[config.mk]
export PLATFORM = asap7
export DESIGN_NAME = max7219_display
export DESIGN_NICKNAME = d
export VERILOG_FILES = /design/src/rtl/max7219_display.sv
export SDC_FILE = /design/constraint.sdc
export NUM_CORES = 1
export LEC_CHECK = 0
export ABC_AREA = 1
export BUFFER_PORTS_ARGS = -buffer_cell BUFx3_ASAP7_75t_R
export CAP_MARGIN = 20
export CORE_UTILIZATION = 55
export CORNER = WC
export DETAILED_ROUTE_END_ITERATION = 10
export GPL_ROUTABILITY_DRIVEN = 0
export PLACE_DENSITY = 0.87
export SETUP_SLACK_MARGIN = 20.0
export SLEW_MARGIN = 5
export SYNTH_ARGS = -nofsm -noshare
export SYNTH_HDL_FRONTEND = slang
export SYNTH_SLANG_ARGS = --single-unit
export TNS_END_PERCENT = 30
[constraint.sdc]
# times in ps, capacitances in fF
create_clock -name clk -period 465 [get_ports clk]
set_input_delay 46.5 -clock clk [delete_from_list [all_inputs] [get_ports clk]]
set_output_delay 46.5 -clock clk [all_outputs]
set_load 3 [all_outputs]
[src/rtl/max7219_display.sv]
// MAX7219 daisy-chain refresher: re-sends the 13-command init+digit list forever.
// One pass is exactly 13 * (32*CLK_DIV*NUM_CASCADES + 3*CLK_DIV + 1) clks.

module max7219_word (
  input  logic [3:0]      cmd_i,
  input  logic [3:0]      addr_i,
  input  logic [7:0]      cfg_i,
  input  logic [3:0][7:0] bytes_i,
  output logic [15:0]     word_o
);
  logic [2:0] row;
  logic [7:0] data;

  // Digit rows 1,3,5,7 carry frame bytes 0..3; even rows are blank spacers.
  always_comb begin
    row  = 3'(cmd_i - 4'd4);
    data = cfg_i;
    if (cmd_i >= 4'd5) data = row[0] ? bytes_i[row[2:1]] : 8'h00;
  end

  assign word_o = {4'h0, addr_i, data};
endmodule

module max7219_display #(
  parameter int NUM_CASCADES = 1,
  parameter int INTENSITY    = 1,
  parameter int CLK_DIV      = 4
) (
  input  logic        clk,
  input  logic        reset,
  input  logic [7:0]  frame [4*NUM_CASCADES],
  output logic        spi_clk,
  output logic        dout,
  output logic        cs,
  output logic        stop,
  output logic [10:1] pin
);
  localparam int NB = 4 * NUM_CASCADES;
  localparam int SW = 16 * NUM_CASCADES;
  localparam int BW = $clog2(SW);
  localparam int CW = $clog2(2 * CLK_DIV + 1);
  localparam logic [CW-1:0] GAP_LAST = CW'(2 * CLK_DIV - 1);
  localparam logic [CW-1:0] PH_LAST  = CW'(CLK_DIV - 1);
  localparam logic [BW-1:0] BIT_LAST = BW'(SW - 1);
  localparam logic [3:0]    INT4     = 4'(INTENSITY);
  localparam logic [3:0]    CMD_LAST = 4'd12;

  typedef enum logic [2:0] {S_GAP, S_LOAD, S_LOW, S_HIGH, S_TAIL} state_e;

  state_e        state_q, state_d;
  logic [CW-1:0] cnt_q, cnt_d;
  logic [BW-1:0] bit_q, bit_d;
  logic [3:0]    cmd_q, cmd_d;
  logic [SW-1:0] sreg_q, sreg_d;
  logic          stop_q, stop_d;
  logic          alive_q;
  logic          load_shadow;
  logic          cnt_done;
  logic [7:0]    shadow_q [NB];
  logic [3:0]    addr;
  logic [7:0]    cfg_data;
  logic [NUM_CASCADES-1:0][15:0] words;

  always_comb begin
    addr     = 4'(cmd_q - 4'd4);
    cfg_data = 8'h00;
    case (cmd_q)
      4'd0: begin addr = 4'hC; cfg_data = 8'h01; end
      4'd1: begin addr = 4'h9; cfg_data = 8'h00; end
      4'd2: begin addr = 4'hB; cfg_data = 8'h07; end
      4'd3: begin addr = 4'hA; cfg_data = {4'h0, INT4}; end
      4'd4: begin addr = 4'hF; cfg_data = 8'h00; end
      default: ;
    endcase
  end

  // Device NUM_CASCADES-1 lands in the MSBs so it is shifted out first.
  for (genvar d = 0; d < NUM_CASCADES; d++) begin : g_dev
    max7219_word u_word (
      .cmd_i   (cmd_q),
      .addr_i  (addr),
      .cfg_i   (cfg_data),
      .bytes_i ({shadow_q[4*d+3], shadow_q[4*d+2], shadow_q[4*d+1], shadow_q[4*d]}),
      .word_o  (words[d])
    );
  end

  always_ff @(posedge clk or negedge reset) begin
    if (!reset) begin
      state_q <= S_GAP;
      cnt_q   <= '0;
      bit_q   <= '0;
      cmd_q   <= '0;
      sreg_q  <= '0;
      stop_q  <= 1'b0;
      alive_q <= 1'b0;
    end else begin
      state_q <= state_d;
      cnt_q   <= cnt_d;
      bit_q   <= bit_d;
      cmd_q   <= cmd_d;
      sreg_q  <= sreg_d;
      stop_q  <= stop_d;
      alive_q <= 1'b1;
    end
  end

  // Frame is captured once per pass, on the same edge that drops cs for command 0.
  always_ff @(posedge clk or negedge reset) begin
    if (!reset) begin
      for (int i = 0; i < NB; i++) shadow_q[i] <= 8'h00;
    end else if (load_shadow) begin
      for (int i = 0; i < NB; i++) shadow_q[i] <= frame[i];
    end
  end

  assign cnt_done = (cnt_q == ((state_q == S_GAP) ? GAP_LAST : PH_LAST));

  always_comb begin
    state_d     = state_q;
    cnt_d       = cnt_q + 1'b1;
    bit_d       = bit_q;
    cmd_d       = cmd_q;
    sreg_d      = sreg_q;
    stop_d      = 1'b0;
    load_shadow = 1'b0;
    case (state_q)
      S_GAP: if (cnt_done) begin
        state_d = S_LOAD;
        cnt_d   = '0;
      end
      S_LOAD: begin
        state_d     = S_LOW;
        cnt_d       = '0;
        bit_d       = '0;
        sreg_d      = words;
        load_shadow = (cmd_q == 4'd0);
      end
      S_LOW: if (cnt_done) begin
        state_d = S_HIGH;
        cnt_d   = '0;
      end
      S_HIGH: if (cnt_done) begin
        cnt_d = '0;
        if (bit_q == BIT_LAST) begin
          state_d = S_TAIL;
        end else begin
          state_d = S_LOW;
          bit_d   = bit_q + 1'b1;
          sreg_d  = sreg_q << 1;
        end
      end
      S_TAIL: if (cnt_done) begin
        state_d = S_GAP;
        cnt_d   = '0;
        stop_d  = (cmd_q == CMD_LAST);
        cmd_d   = (cmd_q == CMD_LAST) ? 4'd0 : cmd_q + 4'd1;
      end
      default: begin
        state_d = S_GAP;
        cnt_d   = '0;
      end
    endcase
  end

  // Debug header stays quiet until the first clk after reset release.
  always_comb begin
    spi_clk = 1'b0;
    cs      = 1'b1;
    dout    = 1'b0;
    case (state_q)
      S_LOW:  begin cs = 1'b0; dout = sreg_q[SW-1]; end
      S_HIGH: begin cs = 1'b0; dout = sreg_q[SW-1]; spi_clk = 1'b1; end
      S_TAIL: begin cs = 1'b0; dout = sreg_q[SW-1]; end
      default: ;
    endcase
    stop = stop_q;
    pin  = alive_q ? {2'b00, addr, stop_q, cs, dout, spi_clk} : 10'h000;
  end
endmodule

[asap7_excerpts/config.mk]
# From asap7/config.mk (excerpt)
# The design's config.mk overrides what is set with ?=.
export DONT_USE_CELLS          = *x1p*_ASAP7* *xp*_ASAP7*
export DONT_USE_CELLS          += SDF* ICG*
export IO_PLACER_H             ?= M4
export IO_PLACER_V             ?= M5
export PLACE_DENSITY ?= 0.60
export MIN_ROUTING_LAYER       ?= M2
export MIN_CLK_ROUTING_LAYER   ?= M4
export MAX_ROUTING_LAYER       ?= M7
[asap7_excerpts/tech.lef]
# From asap7/lef/asap7_tech_1x_201209.lef (excerpt)
LAYER M2
  TYPE ROUTING ;
  DIRECTION HORIZONTAL ;
  WIDTH 0.018 ;
  PITCH 0.045 0.036 ;
END M2
LAYER M3
  TYPE ROUTING ;
  DIRECTION VERTICAL ;
  PITCH 0.036 ;
  WIDTH 0.018 ;
END M3
LAYER M4
  TYPE ROUTING ;
  DIRECTION HORIZONTAL ;
  PITCH 0.048 ;
  WIDTH 0.024 ;
END M4
LAYER M5
  TYPE ROUTING ;
  DIRECTION VERTICAL ;
  PITCH 0.048 ;
  WIDTH 0.024 ;
END M5
LAYER M6
  TYPE ROUTING ;
  DIRECTION HORIZONTAL ;
  PITCH 0.064 ;
  WIDTH 0.032 ;
END M6
LAYER M7
  TYPE ROUTING ;
  DIRECTION VERTICAL ;
  PITCH 0.064 ;
  WIDTH 0.032 ;
  TYPE ROUTING ;
  DIRECTION VERTICAL ;
END M7
# From asap7/lef/asap7sc7p5t_28_R_1x_220121a.lef (excerpt)
SITE asap7sc7p5t
  CLASS CORE ;
  SIZE 0.054 BY 0.270 ;
END asap7sc7p5t
[asap7_excerpts/setRC.tcl]
# From asap7/setRC.tcl (excerpt)
# kohm/um and fF/um, for estimates until the routed wires are extracted.
set_layer_rc -layer M2 -resistance 4.62311E-02 -capacitance 1.84542E-01
set_layer_rc -layer M3 -resistance 3.63251E-02 -capacitance 1.53955E-01
set_layer_rc -layer M4 -resistance 2.03083E-02 -capacitance 1.89434E-01
set_layer_rc -layer M5 -resistance 1.93005E-02 -capacitance 1.71593E-01
set_layer_rc -layer M6 -resistance 1.18619E-02 -capacitance 1.76146E-01
set_layer_rc -layer M7 -resistance 1.25311E-02 -capacitance 1.47030E-01
set_wire_rc -signal -resistance 3.23151E-02 -capacitance 1.73323E-01
set_wire_rc -clock -resistance 5.13971E-02 -capacitance 1.44549E-01
[asap7_excerpts/cells.lib]
/* An excerpt, not the whole library; the values are those that the flow read. Cells: for some kinds
   of gate, the type with the most total area after synthesis of run 1. Some cells of the worst
   setup path after synthesis of run 1 are included. Some of that path's arcs have their delay
   table, in full. Units and nominal conditions, the same in each file, are given once. Other cells,
   attributes and tables are omitted. */
/* asap7/lib/NLDM/asap7sc7p5t_AO_RVT_SS_nldm_211120.lib.gz */
library (asap7sc7p5t_AO_RVT_SS_nldm_211120) {
  delay_model : table_lookup;
  capacitive_load_unit (1,ff);
  leakage_power_unit : "1pW";
  time_unit : "1ps";
  voltage_unit : "1V";
  nom_temperature : 100;
  nom_voltage : 0.63;
  operating_conditions (PVT_0P63V_100C) {
    process : 1;
    temperature : 100;
    voltage : 0.63;
  }
  cell (AOI21x1_ASAP7_75t_R) {
    area : 0.11664;
    leakage_power () {
      value : 1808.77;
    }
    pin (Y) {
      direction : output;
      function : "(!A1 * !B) + (!A2 * !B)";
    }
    pin (A1) {
      direction : input;
      capacitance : 1.02945;
    }
    pin (A2) {
      direction : input;
      capacitance : 0.885352;
    }
    pin (B) {
      direction : input;
      capacitance : 1.06635;
    }
  }
}
/* asap7/lib/NLDM/asap7sc7p5t_INVBUF_RVT_SS_nldm_220122.lib.gz */
library (asap7sc7p5t_INVBUF_RVT_SS_nldm_211120) {
  lu_table_template (delay_template_7x7_x1) {
    variable_1 : input_net_transition;
    variable_2 : total_output_net_capacitance;
  }
  cell (INVx5_ASAP7_75t_R) {
    area : 0.10206;
    pin (Y) {
      direction : output;
      function : "!A";
      timing () {
        related_pin : "A";
        timing_sense : negative_unate;
        timing_type : combinational;
        cell_rise (delay_template_7x7_x1) {
          index_1 ("5, 10, 20, 40, 80, 160, 320");
          index_2 ("2.88, 5.76, 11.52, 23.04, 46.08, 92.16, 184.32");
          values ( \
            "8.48617, 12.2822, 19.7657, 34.6214, 64.2937, 123.597, 242.201", \
            "10.3228, 14.1509, 21.6725, 36.5562, 66.137, 125.466, 244.05", \
            "13.4587, 17.7258, 25.2157, 40.1894, 69.843, 129.059, 247.529", \
            "17.801, 23.7823, 32.7771, 47.6376, 77.2827, 136.325, 254.729", \
            "23.2695, 31.507, 44.2359, 62.6353, 92.5833, 151.571, 269.8", \
            "30.2474, 41.8198, 59.3454, 85.1496, 122.297, 182.295, 300.25", \
            "38.8536, 54.6634, 78.8893, 114.797, 166.314, 241.941, 361.648" \
          );
        }
      }
    }
    pin (A) {
      direction : input;
      capacitance : 2.69779;
    }
  }
}
/* asap7/lib/NLDM/asap7sc7p5t_OA_RVT_SS_nldm_211120.lib.gz */
library (asap7sc7p5t_OA_RVT_SS_nldm_211120) {
  cell (OAI21x1_ASAP7_75t_R) {
    area : 0.11664;
    leakage_power () {
      value : 1909.21;
    }
    pin (Y) {
      direction : output;
      function : "(!A1 * !A2) + (!B)";
    }
    pin (A1) {
      direction : input;
      capacitance : 1.02824;
    }
    pin (A2) {
      direction : input;
      capacitance : 0.874367;
    }
    pin (B) {
      direction : input;
      capacitance : 1.16756;
    }
  }
}
/* asap7/lib/NLDM/asap7sc7p5t_SEQ_RVT_SS_nldm_220123.lib */
library (asap7sc7p5t_SEQ_RVT_SS_nldm_220123) {
  cell (DFFASRHQNx1_ASAP7_75t_R) {
    area : 0.37908;
    leakage_power () {
      value : 4004.39;
    }
    pin (QN) {
      direction : output;
      function : "IQN";
    }
    pin (CLK) {
      direction : input;
      capacitance : 0.433982;
    }
    pin (D) {
      direction : input;
      capacitance : 0.527811;
    }
    pin (RESETN) {
      direction : input;
      capacitance : 0.704025;
    }
    pin (SETN) {
      direction : input;
      capacitance : 1.02641;
    }
    ff (IQN,IQNN) {
      clear : "!SETN";
      clocked_on : "CLK";
      next_state : "!D";
      preset : "!RESETN";
    }
  }
}
/* asap7/lib/NLDM/asap7sc7p5t_SIMPLE_RVT_SS_nldm_211120.lib.gz */
library (asap7sc7p5t_SIMPLE_RVT_SS_nldm_211120) {
  lu_table_template (delay_template_7x7_x1) {
    variable_1 : input_net_transition;
    variable_2 : total_output_net_capacitance;
  }
  cell (NAND2x1_ASAP7_75t_R) {
    area : 0.08748;
    leakage_power () {
      value : 1019.9;
    }
    pin (Y) {
      direction : output;
      function : "(!A) + (!B)";
    }
    pin (A) {
      direction : input;
      capacitance : 0.924899;
    }
    pin (B) {
      direction : input;
      capacitance : 0.924444;
    }
  }
  cell (NAND2x2_ASAP7_75t_R) {
    area : 0.1458;
    pin (Y) {
      direction : output;
      function : "(!A) + (!B)";
      timing () {
        related_pin : "B";
        timing_sense : negative_unate;
        timing_type : combinational;
        cell_rise (delay_template_7x7_x1) {
          index_1 ("5, 10, 20, 40, 80, 160, 320");
          index_2 ("1.44, 2.88, 5.76, 11.52, 23.04, 46.08, 92.16");
          values ( \
            "12.5531, 17.464, 26.9056, 45.491, 82.4488, 156.264, 303.832", \
            "14.2328, 19.1879, 28.5666, 47.2106, 84.1938, 158.037, 305.62", \
            "17.7064, 22.496, 32.0957, 50.7864, 87.796, 161.614, 309.143", \
            "23.2688, 29.5775, 39.4848, 58.0699, 95.0399, 168.9, 316.62", \
            "31.0298, 39.5017, 52.8463, 73.075, 109.878, 183.916, 331.318", \
            "41.5587, 53.3511, 71.7059, 99.4374, 140.659, 214.052, 361.348", \
            "56.8336, 72.1431, 97.1598, 135.037, 192.07, 276.073, 422.826" \
          );
        }
      }
    }
    pin (A) {
      direction : input;
      capacitance : 1.79122;
    }
    pin (B) {
      direction : input;
      capacitance : 1.91095;
    }
  }
  cell (NOR2x1_ASAP7_75t_R) {
    area : 0.08748;
    leakage_power () {
      value : 1352.53;
    }
    pin (Y) {
      direction : output;
      function : "(!A * !B)";
    }
    pin (A) {
      direction : input;
      capacitance : 0.940205;
    }
    pin (B) {
      direction : input;
      capacitance : 0.955654;
    }
  }
  cell (NOR2x2_ASAP7_75t_R) {
    area : 0.1458;
    pin (Y) {
      direction : output;
      function : "(!A * !B)";
      timing () {
        related_pin : "B";
        timing_sense : negative_unate;
        timing_type : combinational;
        cell_fall (delay_template_7x7_x1) {
          index_1 ("5, 10, 20, 40, 80, 160, 320");
          index_2 ("1.44, 2.88, 5.76, 11.52, 23.04, 46.08, 92.16");
          values ( \
            "10.3059, 13.9895, 21.1008, 35.1225, 63.0514, 118.84, 230.519", \
            "12.0117, 15.7406, 22.9417, 36.9486, 64.8714, 120.69, 232.24", \
            "15.6109, 19.4243, 26.5561, 40.7421, 68.6444, 124.404, 235.833", \
            "20.764, 25.9905, 34.0992, 48.1849, 76.2921, 132.044, 243.336", \
            "28.0662, 35.3628, 46.5631, 63.4651, 91.5749, 147.092, 258.34", \
            "38.5984, 48.7032, 64.3616, 87.7314, 122.444, 178.716, 288.761", \
            "54.1154, 67.5355, 89.3344, 121.215, 169.709, 239.811, 352.845" \
          );
        }
      }
    }
    pin (A) {
      direction : input;
      capacitance : 1.81013;
    }
    pin (B) {
      direction : input;
      capacitance : 1.92722;
    }
  }
}
* Yosys cells after proc, flatten, opt, wreduce, memory -nomap -nowiden *
Cells that the tools add are included.

word-level totals
  memories kept = 0
  output and inout port bits = 14
  bits in latches = 0
  input port bits = 34
  register bits = 65
  memory bits (writable) = 0
  ROM bits = 0

operators by class
  reductions and logical operators = 9
  multipliers = 0
  equal/unequal tests = 16
  multiplexer cells = 29
  shifts and indexed selects = 0
  $lt $le $gt $ge = 2
  bitwise logic cells = 0
  divide/modulo/power cells = 0
  add/subtract/negate cells = 4

operators by type and width
  operator               count
  $mux W16               2
  $mux W8                4
  $pmux W16 S2           1
  $mux W4                5
  $pmux W4 S5            1
  $mux W3                6
  $bmux W8 S2            1
  $pmux W3 S5            1
  $add A4 B1 Y4 const B  3
  $ne A2 B2 Y1 const B   5
  $eq A4 B2 Y1 const B   2
  $eq A4 B4 Y1 const B   2
  $pmux W4 S2            1
  $eq A3 B2 Y1 const B   2
  $mux W1                6
  $pmux W3 S2            1
  $eq A4 B1 Y1 const B   1
  $eq A4 B3 Y1           1
  $eq A4 B3 Y1 const B   1
  $ge A4 B3 Y1 const B   1
  $logic_not A4 Y1       1
  $reduce_and A4 Y1      1
  $reduce_or A4 Y1       1
  $sub A4 B3 Y4 const B  1
  other kinds (9)        9

* Logic depth before layout (Yosys ltp) *
Gate-level depths: netlist of run 1.

  word-level depth = 6
  gate-level depth with buffers = 9
  depth with buffers taken out = 8

* Hierarchy *
From an unflattened synthesis of run 1, not the netlist that was laid out.

second synthesis, totals
  cells, all modules = 503
  area, all modules = 68.628 µm²

modules (own cells, without submodules)
  module           seq. area each (µm²)  instances  cells an instance  area an instance (µm²)
  max7219_display  24.640                1          410                59.472
  max7219_word     0.000                 1          93                 9.156

* Worst setup path before layout of run 1 *
OpenSTA, ideal clock, no wires.

  path kind = reg2reg
  from = register state_q[2]
  to = register bit_q[3]
  period minus slack after synthesis = 407.9 ps
  arrival time = 372.1 ps
  buffers on the path = 1
  data required time = 429.2 ps
  setup slack = 57.1 ps
  cell stages (with the launch flop) = 9
  path through = DFFASRHQNx1 > INVx5 > NOR2x2 > NAND2x2 > INVx3 > AOI21x1 > BUFx6f > NAND2x1 > NAND2x2

on the way
  cells in the longest elaborated chain, start to end = 5

ends and longest elaborated chain
  element                             line  RTL
  start, declared                     50    state_e state_q, state_d;
  start signal, assigned              98    state_q <= state_d;
  $logic_not A3 Y1                    117   assign cnt_done = (cnt_q == ((state_q == S_GAP) ? GAP_LAST : PH_LAST));
  $mux W3                             117
  $eq A4 B3 Y1                        117
  $ne A2 B2 Y1 (no source line)       -
  $reduce_and A3 Y1 (no source line)  -
  end signal, assigned                100   bit_q <= bit_d;
  end, declared                       52    logic [BW-1:0] bit_q, bit_d;

Parallel ways exist; a longest one is shown, timed or not.
A chain may end at the register's enable or synchronous reset.

* Final worst setup path of run 1 *
  from = register state_q[1]
  to = output port spi_clk

on the way
  cells in the longest elaborated chain, start to end = 2

ends and longest elaborated chain
  element        line  RTL
  $eq A3 B2 Y1   171   case (state_q)
  $mux W1        171
  end, declared  32    output logic spi_clk,

No other way between the ends.

* Use of the excerpt's cells after synthesis of run 1 *
instances and area
  cell type         count  total area (µm²)
  DFFASRHQNx1       65     24.640
  NAND2x1           83     7.261
  OAI21x1           47     5.482
  NOR2x1            45     3.937
  AOI21x1           23     2.683
  NAND2x2           6      0.875
  NOR2x2            1      0.146
  INVx5             1      0.102
  other types (20)  168    13.618
  all cells         439    58.743

* Slew, load and delay along the worst setup path after synthesis of run 1 *
OpenSTA, ideal clock, no wires.

start of the path
  path kind = reg2reg
  launch clock arrival = 0.0 ps

arc by arc
  cell type    arc        edges         input transition (ps)  load (fF)  cell delay (ps)  arrival at the output (ps)
  DFFASRHQNx1  CLK -> QN  rise -> fall  0.0                    6.57       127.2            127.2
  INVx5        A -> Y     fall -> rise  94.3                   5.92       33.7             160.9
  NOR2x2       B -> Y     rise -> fall  41.7                   4.35       30.6             191.5
  NAND2x2      B -> Y     fall -> rise  47.7                   3.82       34.9             226.4
  INVx3        A -> Y     rise -> fall  41.2                   9.70       33.5             259.9
  AOI21x1      A1 -> Y    fall -> rise  39.5                   2.24       32.5             292.5
  BUFx6f       A -> Y     rise -> rise  45.0                   9.19       41.6             334.1
  NAND2x1      B -> Y     rise -> fall  28.6                   1.91       21.9             356.0
  NAND2x2      B -> Y     fall -> rise  26.0                   0.53       16.0             372.1

end of the path
  arrival time = 372.1 ps
  data required time = 429.2 ps
  setup slack = 57.1 ps

==> results of run 1 <==
==> registers in the layout (all words and copies together), names as in the netlist <==
signal    flops
stop          1
shadow_q     32
bit_q         4
cmd_q         4
cnt_q         4
state_q       3
alive_q       1
sreg_q       16
==> worst paths after layout <==
path                             from      endpoint  slack (ps)  cells past startpoint
hold / removal                  reset  shadow_q[16]          15                      4
hold reg to reg             sreg_q[0]     sreg_q[0]          86                      1
setup / recovery           state_q[1]       spi_clk          18                      6
max in group asynchronous       reset  shadow_q[12]         400                      4
setup reg to reg           state_q[2]  shadow_q[30]          32                      7
min in group clk            frame[23]  shadow_q[23]          18                      4
==> cell usage after synthesis (all sizes together) <==
master,n,area share [%]
AOI21,23,4.6
XOR2,1,0.27
OR2,7,1.0
OR4,1,0.17
AO21,18,2.7
NOR3,2,0.55
AND2,17,2.5
OAI21,47,9.3
XNOR2,1,0.27
AND4,1,0.17
TIEHI,1,0.074
BUF,27,4.5
INV,48,3.8
NAND2,89,14
NOR2,46,6.9
OA21,27,4.7
TIELO,1,0.074
DFFASRHQN,65,42
AND3,15,2.2
OR3,2,0.30
==> power by group through the flow <==
stage	combinational, mW	sequential [mW]	clock (mW)
2_1_floorplan	0.0130	0.0968	0
3_3_place_gp	0.0212	0.0973	0
3_5_place_dp	0.0214	0.0973	0
4_1_cts	0.0270	0.0945	0.0954
5_1_grt	0.0303	0.0947	0.0999
6_report	0.0286	0.0946	0.0947
==> per-layer routing <==
layer | GRT usage, % | wire length [um] | part of all wire [%] | up-vias
M1 | - | - | - | 1699
M2 | 20.9 | 400 | 35 | 2333
M3 | 20.5 | 617 | 54 | 227
M4 | 2.94 | 98 | 8.6 | 34
M5 | 2.49 | 27 | 2.4 | 0
M6 | 0 | 0 | 0 | 0
M7 | 0 | 0 | 0 | -
==> critical path, cell delays in order (launching register included) <==
cell and delay (ps):
DFFASRHQNx1 114, BUFx3 42, NOR2x2 28, NAND2x2 28, INVx3 17, BUFx4f 36, BUFx3 37
==> through the flow <==
stage               utilization, %  hold slack (ps)  std cells  instance area, um^2
CTS                           72.1           0.0370        696                 73.9
global route                  74.0             5.04        711                 75.8
detailed placement            65.2             84.8        614                 66.8
global placement              65.2             84.6        614                 66.8
floorplan                        -             18.3        505                 61.6
finish                        74.0             15.2        711                 75.8
==> logic make-up after synthesis <==
logic type / share of synthesized area [%]
AOI/OAI and AO/OA: 21.3
DFF: 41.9
and+or+nand+nor: 27.8
buffers and inverters: 8.29
other: 0.149
xor gates and xnor gates: 0.546
==> area by class of cell <==
class	instances	share of cell area [%]
tie	68	3.92
tap	74	2.85
clock buffer	16	2.33
multi-input combinational	297	38.8
sequential	65	32.5
inverter	48	3.00
timing repair buffer	143	16.6
==> timing repair <==
| action | CTS | global route |
|---|---|---|
| endpoints found under the setup margin | 10 | 33 |
| setup buffers | 18 | 8 |
| endpoints found under the hold margin | 69 | 7 |
| hold buffers | 48 | 7 |
| pin swaps | 2 | 5 |
==> results.sh, run 1 <==
export IMPL_synth_warnings=1
export IMPL_drive_gt1_share_pct=36.1
export IMPL_relSlewSlack_pct=55.9
export IMPL_gr_total_overflow=0
export IMPL_diodes=0
export IMPL_dp_hpwl_um=732
export IMPL_root_buffer="BUFx2"
export IMPL_drc=0
export IMPL_grt_pass1_vias=4098
export IMPL_p_int_mw=0.158
export IMPL_cts_tree="done"
export IMPL_fin_ws_ps=18.4
export IMPL_combPwrFrac_pct=13.1
export IMPL_worstSetupPathType="register to primary output"
export IMPL_setup_violations=0
export IMPL_yosysUniqueCellTypes=28
export IMPL_yosysSeqAreaShare_pct=41.9
export IMPL_area_delta_synth_final_pct=29.0
export IMPL_wire_per_inst_um=1.61
export IMPL_powerDensity_mw_per_mm2=2870
export IMPL_power_frac_seq_pct=43.4
export IMPL_worstPathRequired_ps=419
export IMPL_floorplan_initialDensity_pct=57.3
export IMPL_detail_route_vias_per_cell=6.04
export IMPL_synthCells=439
export IMPL_rsz0062_at_grt="true"
export IMPL_totalWireLength_mm=1.14
export IMPL_clock_fmax_mhz=2240
export IMPL_worstSkewPairLatency_ps=95
export IMPL_fin_crit_ps=447
export IMPL_cts_max_path_buffers=2
export IMPL_seq_area_um2=24.6
export IMPL_synth_seq_cells=65
export IMPL_final_setup_tns_ps=0
export IMPL_numClockSinks=65
export IMPL_p_total_mw=0.218
export IMPL_layout_common_cells="88 x BUFx2, 82 x NAND2x1, 66 x TIEHIx1, 65 x DFFASRHQNx1, 49 x BUFx3"
export IMPL_core_area_um2=102
export IMPL_grt_max_degree=38
export IMPL_synthesis_area_um2=58.7
export IMPL_worst_ep_arrival_time_ps=400
export IMPL_final_common_cell="BUFx2"
export IMPL_htreeDepth=3
export IMPL_dieWidth_um=12.3
export IMPL_multi_input_comb_area_um2=29.4
export IMPL_ant_nets=0
export IMPL_hold_viol=0
export IMPL_power_switching_mw=0.0592
export IMPL_vdd_drop_max_mv=1.43
export IMPL_hp_class="input port to async pin"
export IMPL_drv_slew=0
export IMPL_cp_end_kind="primary output"
export IMPL_max_cap_violations=0
export IMPL_die_h_um=12.3
export IMPL_syn_area_per_cell_um2=0.134
export IMPL_finalCritPeriodShare_pct=96.1
export IMPL_drt_pass1_iter_count=3
export IMPL_tightest_slew_ps=141
export IMPL_grt_pass1_wl_mm=1.89
export IMPL_io_buffers=45
export IMPL_ios=48
export IMPL_fp_dieArea_um2=152
export IMPL_cp_max_fo=8
export IMPL_fill_cells=432
export IMPL_nNetsFinal=666
export IMPL_swShare_pct=27.2
export IMPL_p_clk_share_pct=43.5
export IMPL_rows=37
export IMPL_place_ws_ps=34.9
export IMPL_vias=4293
export IMPL_leakagePower_nw=919
export IMPL_numCtsBuffers=9
export IMPL_start_kind="register"
export IMPL_clkSlewWorstSetupHoldPaths_ps=49
export IMPL_skew_ps=8.53
export IMPL_status="completed"
export IMPL_drt_iter0_drc=78
export IMPL_track_usage_pct=9.61
No activity file was read; power rests on OpenSTA's default activity.
==> run 2: changes to the inputs <==
Settings changed: BUFFER_PORTS_ARGS -buffer_cell BUFx3_ASAP7_75t_R to -buffer_cell BUFx2_ASAP7_75t_R, PLACE_DENSITY 0.87 to 0.86, SYNTH_HIERARCHICAL set to 1, SYNTH_MINIMUM_KEEP_SIZE set to 0.
==> results.sh, run 2 <==
export IMPL_die_h_um=13.2
export IMPL_path_cells="NAND2x1 > NOR2x1 > NAND2x1 > OAI21x1 > AO21x1 > AND2x2 > BUFx6f"
export IMPL_htreeDepth=3
export IMPL_path_common_cell="NAND2x1"
export IMPL_clkSlewWorstSetupHoldPaths_ps=30
export IMPL_clock_fmax_mhz=2150
export IMPL_track_usage_pct=8.43
export IMPL_io_buffers=45
export IMPL_rows=41
export IMPL_cts_tree="done"
export IMPL_cp_end_kind="primary output"
export IMPL_grt_pass1_wl_mm=1.94
export IMPL_yosysSeqAreaShare_pct=35.9
export IMPL_numClockSinks=65
export IMPL_numCtsBuffers=9
export IMPL_final_area_um2=81.3
export IMPL_yosys_top_cells_area="DFFASRHQNx1 36%, NOR2x1 12%, OAI21x1 11%"
export IMPL_worstSetupPathType="register to primary output"
export IMPL_area_delta_synth_final_pct=18.5
export IMPL_vdd_drop_max_mv=1.47
export IMPL_drt_iter0_drc=38
export IMPL_rsz0062_at_grt="true"
export IMPL_core_area_um2=123
export IMPL_drv_slew=0
export IMPL_reg_top3="shadow_q x32, sreg_q x16"
export IMPL_regMostFlops="shadow_q"
export IMPL_grt_pass1_vias=4258
export IMPL_start_kind="register"
export IMPL_relSlewSlack_pct=32.3
export IMPL_synth_seq_cells=65
export IMPL_ys_flop_type="DFFASRHQNx1"
export IMPL_hold_viol=0
export IMPL_drive_gt1_share_pct=30.6
export IMPL_finalCritPeriodShare_pct=99.9
export IMPL_final_common_cell="BUFx2"
export IMPL_slowest_stage="DFFASRHQNx1"
export IMPL_yosys_area_top_type_share_pct=35.9
export IMPL_drt_pass1_iter_count=4
export IMPL_r2r_cells=9
export IMPL_vias=4481
export IMPL_synth_warnings=33
export IMPL_setup_violations=0
export IMPL_gr_total_overflow=0
export IMPL_max_cap_violations=0
export IMPL_diodes=0
export IMPL_place_area_um2=74.8
export IMPL_cts_max_path_buffers=2
export IMPL_worst_ep_arrival_time_ps=418
export IMPL_floorplan_initialDensity_pct=55.7
export IMPL_detail_route_vias_per_cell=5.88
export IMPL_synthesis_area_um2=68.6
export IMPL_synthTopCellsByCount="92 x NOR2x1, 65 x DFFASRHQNx1, 65 x INVx1"
export IMPL_worstPathRequired_ps=419
export IMPL_ant_nets=0
export IMPL_largest_reg_flops=32
export IMPL_worstSkewPairLatency_ps=90
export IMPL_tightest_slew_ps=217
export IMPL_cp_max_fo=3
export IMPL_totalWireLength_mm=1.15
export IMPL_dieWidth_um=13.2
export IMPL_layout_common_cells="104 x BUFx2, 91 x NOR2x1, 66 x TIEHIx1, 65 x DFFASRHQNx1, 63 x OAI21x1"
export IMPL_grt_max_degree=44
export IMPL_fill_cells=546
export IMPL_yosysTopAreaCell="DFFASRHQNx1"
export IMPL_skew_ps=6.37
export IMPL_status="completed"
export IMPL_hp_class="input port to async pin"
export IMPL_crit_end="pin[5]"
export IMPL_slowest_delay_ps=106
export IMPL_leakagePower_nw=909
export IMPL_nNetsFinal=711
export IMPL_timing_critical_path_from="cmd_q[0]"
export IMPL_drc=0
export IMPL_powerDensity_mw_per_mm2=2630
export IMPL_r2r_end="sreg_q[4]"
export IMPL_p_total_mw=0.213
export IMPL_wire_per_inst_um=1.50
export IMPL_synthCells=503
export IMPL_root_buffer="BUFx4"
export IMPL_yosysUniqueCellTypes=34
export IMPL_utilization_pct=66.0
export IMPL_ios=48
export IMPL_dp_hpwl_um=835
export IMPL_r2r_start="state_q[1]"
export IMPL_synth_most_common_cell="NOR2x1"
export IMPL_fin_crit_ps=465
export IMPL_syn_area_per_cell_um2=0.136
export IMPL_fp_dieArea_um2=173
export IMPL_r2r_setup_slack_ps=32
export IMPL_async_flop_share_pct=100
-- run 2: stage by stage --
| step | instances | hold slack [ps] | setup TNS (ps) | setup WS, ps |
|---|---|---|---|---|
| global placement | 690 | 82.7 | 0 | 37.1 |
| detailed placement | 690 | 82.9 | 0 | 29.4 |
| finish | 762 | 5.36 | 0 | 0.305 |
| CTS | 746 | 7.47 | -9.88 | -9.25 |
| global route | 762 | 2.62 | -51.4 | -22.3 |
| floorplan | 577 | 18.3 | 0 | 32.7 |
-- run 2: cell type report --
| cell class | instances | area [um^2] | share of cell area, % |
|---|---|---|---|
| multi-input cells | 324 | 35.4 | 43.6 |
| flip-flops and latches | 65 | 24.6 | 30.3 |
| repair buffers | 125 | 10.3 | 12.7 |
| inverters | 75 | 3.67 | 4.52 |
| tie cells | 77 | 3.37 | 4.14 |
| well taps | 82 | 2.39 | 2.94 |
| clock buffers | 14 | 1.49 | 1.83 |
-- run 2: kinds of logic after synthesis --
group | after synthesis | share of synthesized area [%]
compound gates | 113 | 17.5
xor+xnor | 2 | 0.467
flops | 65 | 35.9
buf+inv | 111 | 12.6
simple gates | 209 | 33.4
other cells | 3 | 0.191
-- run 2: worst min-delay path by stage --
| stage | depth (start not counted) | end | slack, ps | startpoint |
|---|---|---|---|---|
| 2_1_floorplan | 0 | alive_q | 18 | reset |
| 3_3_place_gp | 2 | shadow_q[16] | 83 | frame[16] |
| 3_5_place_dp | 2 | shadow_q[21] | 83 | frame[21] |
| 4_1_cts | 3 | shadow_q[13] | 7 | frame[13] |
| 5_1_grt | 3 | shadow_q[14] | 3 | frame[14] |
| 6_report | 2 | cnt_q[1] | 5 | reset |
-- run 2: report_power, final --
group,internal [mW],switching [mW]
Clock,0.0433,0.0416
Combinational,0.0134,0.0155
Sequential,0.0957,0.00304
Total,0.152,0.0601
-- run 2: worst max-delay path: cells and delay by family, from the launching register on --
| family | cells | cell delay (ps) |
|---|---|---|
| DFF | 1 | 106 |
| AOI/OAI and AO/OA | 2 | 62 |
| buffers and inverters | 1 | 27 |
| and+or+nand+nor | 4 | 133 |
-- run 2: layer usage --
layer / part of all wire (%) / track usage (%) / up-vias / wire (um)
M4: 8.8 / 2.36 / 34 / 101
M6: 0 / 0 / 0 / 0
M3: 55 / 18.3 / 234 / 631
M2: 33 / 17.5 / 2405 / 379
M1: - / - / 1808 / -
M5: 3.0 / 2.94 / 0 / 34
M7: 0 / 0 / - / 0
-- run 2: repair_timing --
action,4_1_cts,5_1_grt
hold buffers,33,0
endpoints found under the setup margin,8,22
pin swaps,5,10
hold endpoints to repair,74,0
setup buffers,9,16
resized for setup,16,10
==> run 3: changes to the inputs <==
Settings changed: CORE_UTILIZATION 55 to 50, PLACE_DENSITY 0.86 to 0.83.
Clock period 465 ps to 405 ps, I/O delays scaled along.
==> results.sh, run 3 (synthesized netlist as in run 2, its figures left out) <==
export IMPL_rows=43
export IMPL_worstSetupPathType="register to primary output"
export IMPL_wl_m3_um=780
export IMPL_vdd_drop_max_mv=1.79
export IMPL_clock_fmax_mhz=2120
export IMPL_cp_max_fo=2
export IMPL_setup_violations=30
export IMPL_die_h_um=13.7
export IMPL_fin_cells=818
export IMPL_m2Wirelength_um=447
export IMPL_path_buf_inv=2
export IMPL_track_usage_pct=8.62
export IMPL_fin_ws_ps=-66.8
export IMPL_dp_hpwl_um=827
export IMPL_cts_max_path_buffers=2
export IMPL_leakagePower_nw=1120
export IMPL_crit_family="simple AND/OR/NAND/NOR gates"
export IMPL_grt_max_degree=66
export IMPL_final_common_cell="BUFx2"
export IMPL_path_cells="BUFx3 > NAND2x2 > NOR2x1 > NAND2x1 > OAI21x1 > AO21x1 > AND2x2 > BUFx6f"
export IMPL_start_kind="register"
export IMPL_violations="setup timing"
export IMPL_vias=4927
export IMPL_drv_slew=0
export IMPL_worstSkewPairLatency_ps=91
export IMPL_drc=0
export IMPL_drt_iter0_drc=70
export IMPL_layout_common_cells="123 x BUFx2, 86 x NOR2x1, 66 x TIEHIx1, 65 x DFFASRHQNx1, 63 x OAI21x1"
export IMPL_hold_viol=0
export IMPL_numClockSinks=65
export IMPL_status="complete, but fails checks"
export IMPL_root_buffer="BUFx4"
export IMPL_r2r_start="cmd_q[1]"
export IMPL_tightest_slew_ps=220
export IMPL_cp_end_kind="primary output"
export IMPL_cts_tree="done"
export IMPL_wire_per_inst_um=1.70
export IMPL_skew_ps=5.96
export IMPL_ios=48
export IMPL_fp_dieArea_um2=188
export IMPL_wl_m4_um=117
export IMPL_reg_top3="shadow_q x32, sreg_q x16"
export IMPL_final_setup_tns_ps=-760
export IMPL_largest_reg_flops=32
export IMPL_core_area_um2=135
export IMPL_timing_critical_path_from="cmd_q[1]"
export IMPL_area_delta_synth_final_pct=29.6
export IMPL_drt_pass1_iter_count=4
export IMPL_dp_cells=704
export IMPL_hp_class="input port to register"
export IMPL_io_buffers=45
export IMPL_relSlewSlack_pct=31.3
export IMPL_fin_crit_ps=472
export IMPL_dieWidth_um=13.7
export IMPL_clkSlewWorstSetupHoldPaths_ps=33
export IMPL_regMostFlops="shadow_q"
export IMPL_grt_pass1_vias=4662
export IMPL_slowest_stage="DFFASRHQNx1"
export IMPL_ant_nets=0
export IMPL_detail_route_vias_per_cell=6.02
export IMPL_worst_ep_arrival_time_ps=431
export IMPL_totalWireLength_mm=1.39
export IMPL_gr_total_overflow=0
export IMPL_diodes=0
export IMPL_r2r_setup_slack_ps=-37
export IMPL_max_cap_violations=0
export IMPL_holdWs_ps=4.52
export IMPL_drive_gt1_share_pct=37.7
export IMPL_nNetsFinal=761
export IMPL_htreeDepth=3
export IMPL_floorplan_initialDensity_pct=50.7
export IMPL_hp_start="frame[15]"
export IMPL_finalCritPeriodShare_pct=116
export IMPL_grt_pass1_wl_mm=2.15
export IMPL_numCtsBuffers=9
export IMPL_rsz0062_at_grt="true"
export IMPL_worstPathRequired_ps=365
export IMPL_slowest_delay_ps=100
export IMPL_powerDensity_mw_per_mm2=2980
[run 3: cell count changes in the layout (fill, tap and decap cells not counted), sizes merged]
cell	change
INV	+5
BUF	+47
[run 3: layout make-up]
class / count / area (um^2)
timing repair inverter: 2 / 0.160
inverter: 75 / 3.73
sequential: 65 / 24.6
multi-input combinational: 324 / 36.8
clock buffer: 13 / 1.57
tap: 86 / 2.51
timing repair buffer: 173 / 16.0
clock inverter: 3 / 0.248
fill: 520 / 46.5
tie: 77 / 3.37
[run 3: final timing paths]
check	end	cells after the start
worst max-delay path	pin[5]	8
worst min-delay path	shadow_q[15]	3
worst max register to register	sreg_q[8]	12
worst min register to register	sreg_q[0]	1
max in group asynchronous	shadow_q[5]	3
min in group asynchronous	bit_q[2]	3
[run 3: timing repair]
| item | 4_1_cts | 5_1_grt |
|---|---|---|
| gates resized for setup | 61 | 26 |
| cloned | 3 | 4 |
| hold buffers | 38 | 21 |
| endpoints found under the setup margin | 62 | 72 |
| setup buffers | 25 | 10 |
| pin swaps | 11 | 29 |
| hold endpoints to repair | 32 | 23 |
[run 3: worst min-delay path, cell delays in order]
cell	delay [ps]
BUFx2	23
BUFx2	26
AO21x1	30
[run 3: report_power, final]
group	switching [mW]	internal, mW	total (mW)	leakage, nW
clock	0.0544	0.0584	0.113	31.5
combinational	0.0197	0.0183	0.0389	935
sequential	0.00357	0.110	0.114	150
[run 3: metal layers]
metal	vias to the layer above	global-route usage [%]	share of wire [%]
M3	287	18.5	56
M2	2683	18.1	32
M1	1902	-	-
M7	-	0	0
M6	0	0	0
M5	0	3.02	3.4
M4	55	2.27	8.4
[run 3: metrics by stage]
step / setup WS [ps] / cell area [um^2] / util [%] / total power, mW
3_3_place_gp: 7.90 / 76.1 / 56.2 / 0.145
3_5_place_dp: -2.35 / 76.1 / 56.2 / 0.146
5_1_grt: -84.4 / 89.0 / 65.7 / 0.273
2_1_floorplan: -9.60 / 72.2 / - / 0.137
6_report: -66.8 / 89.0 / 65.7 / 0.265
4_1_cts: -59.7 / 85.1 / 62.8 / 0.262
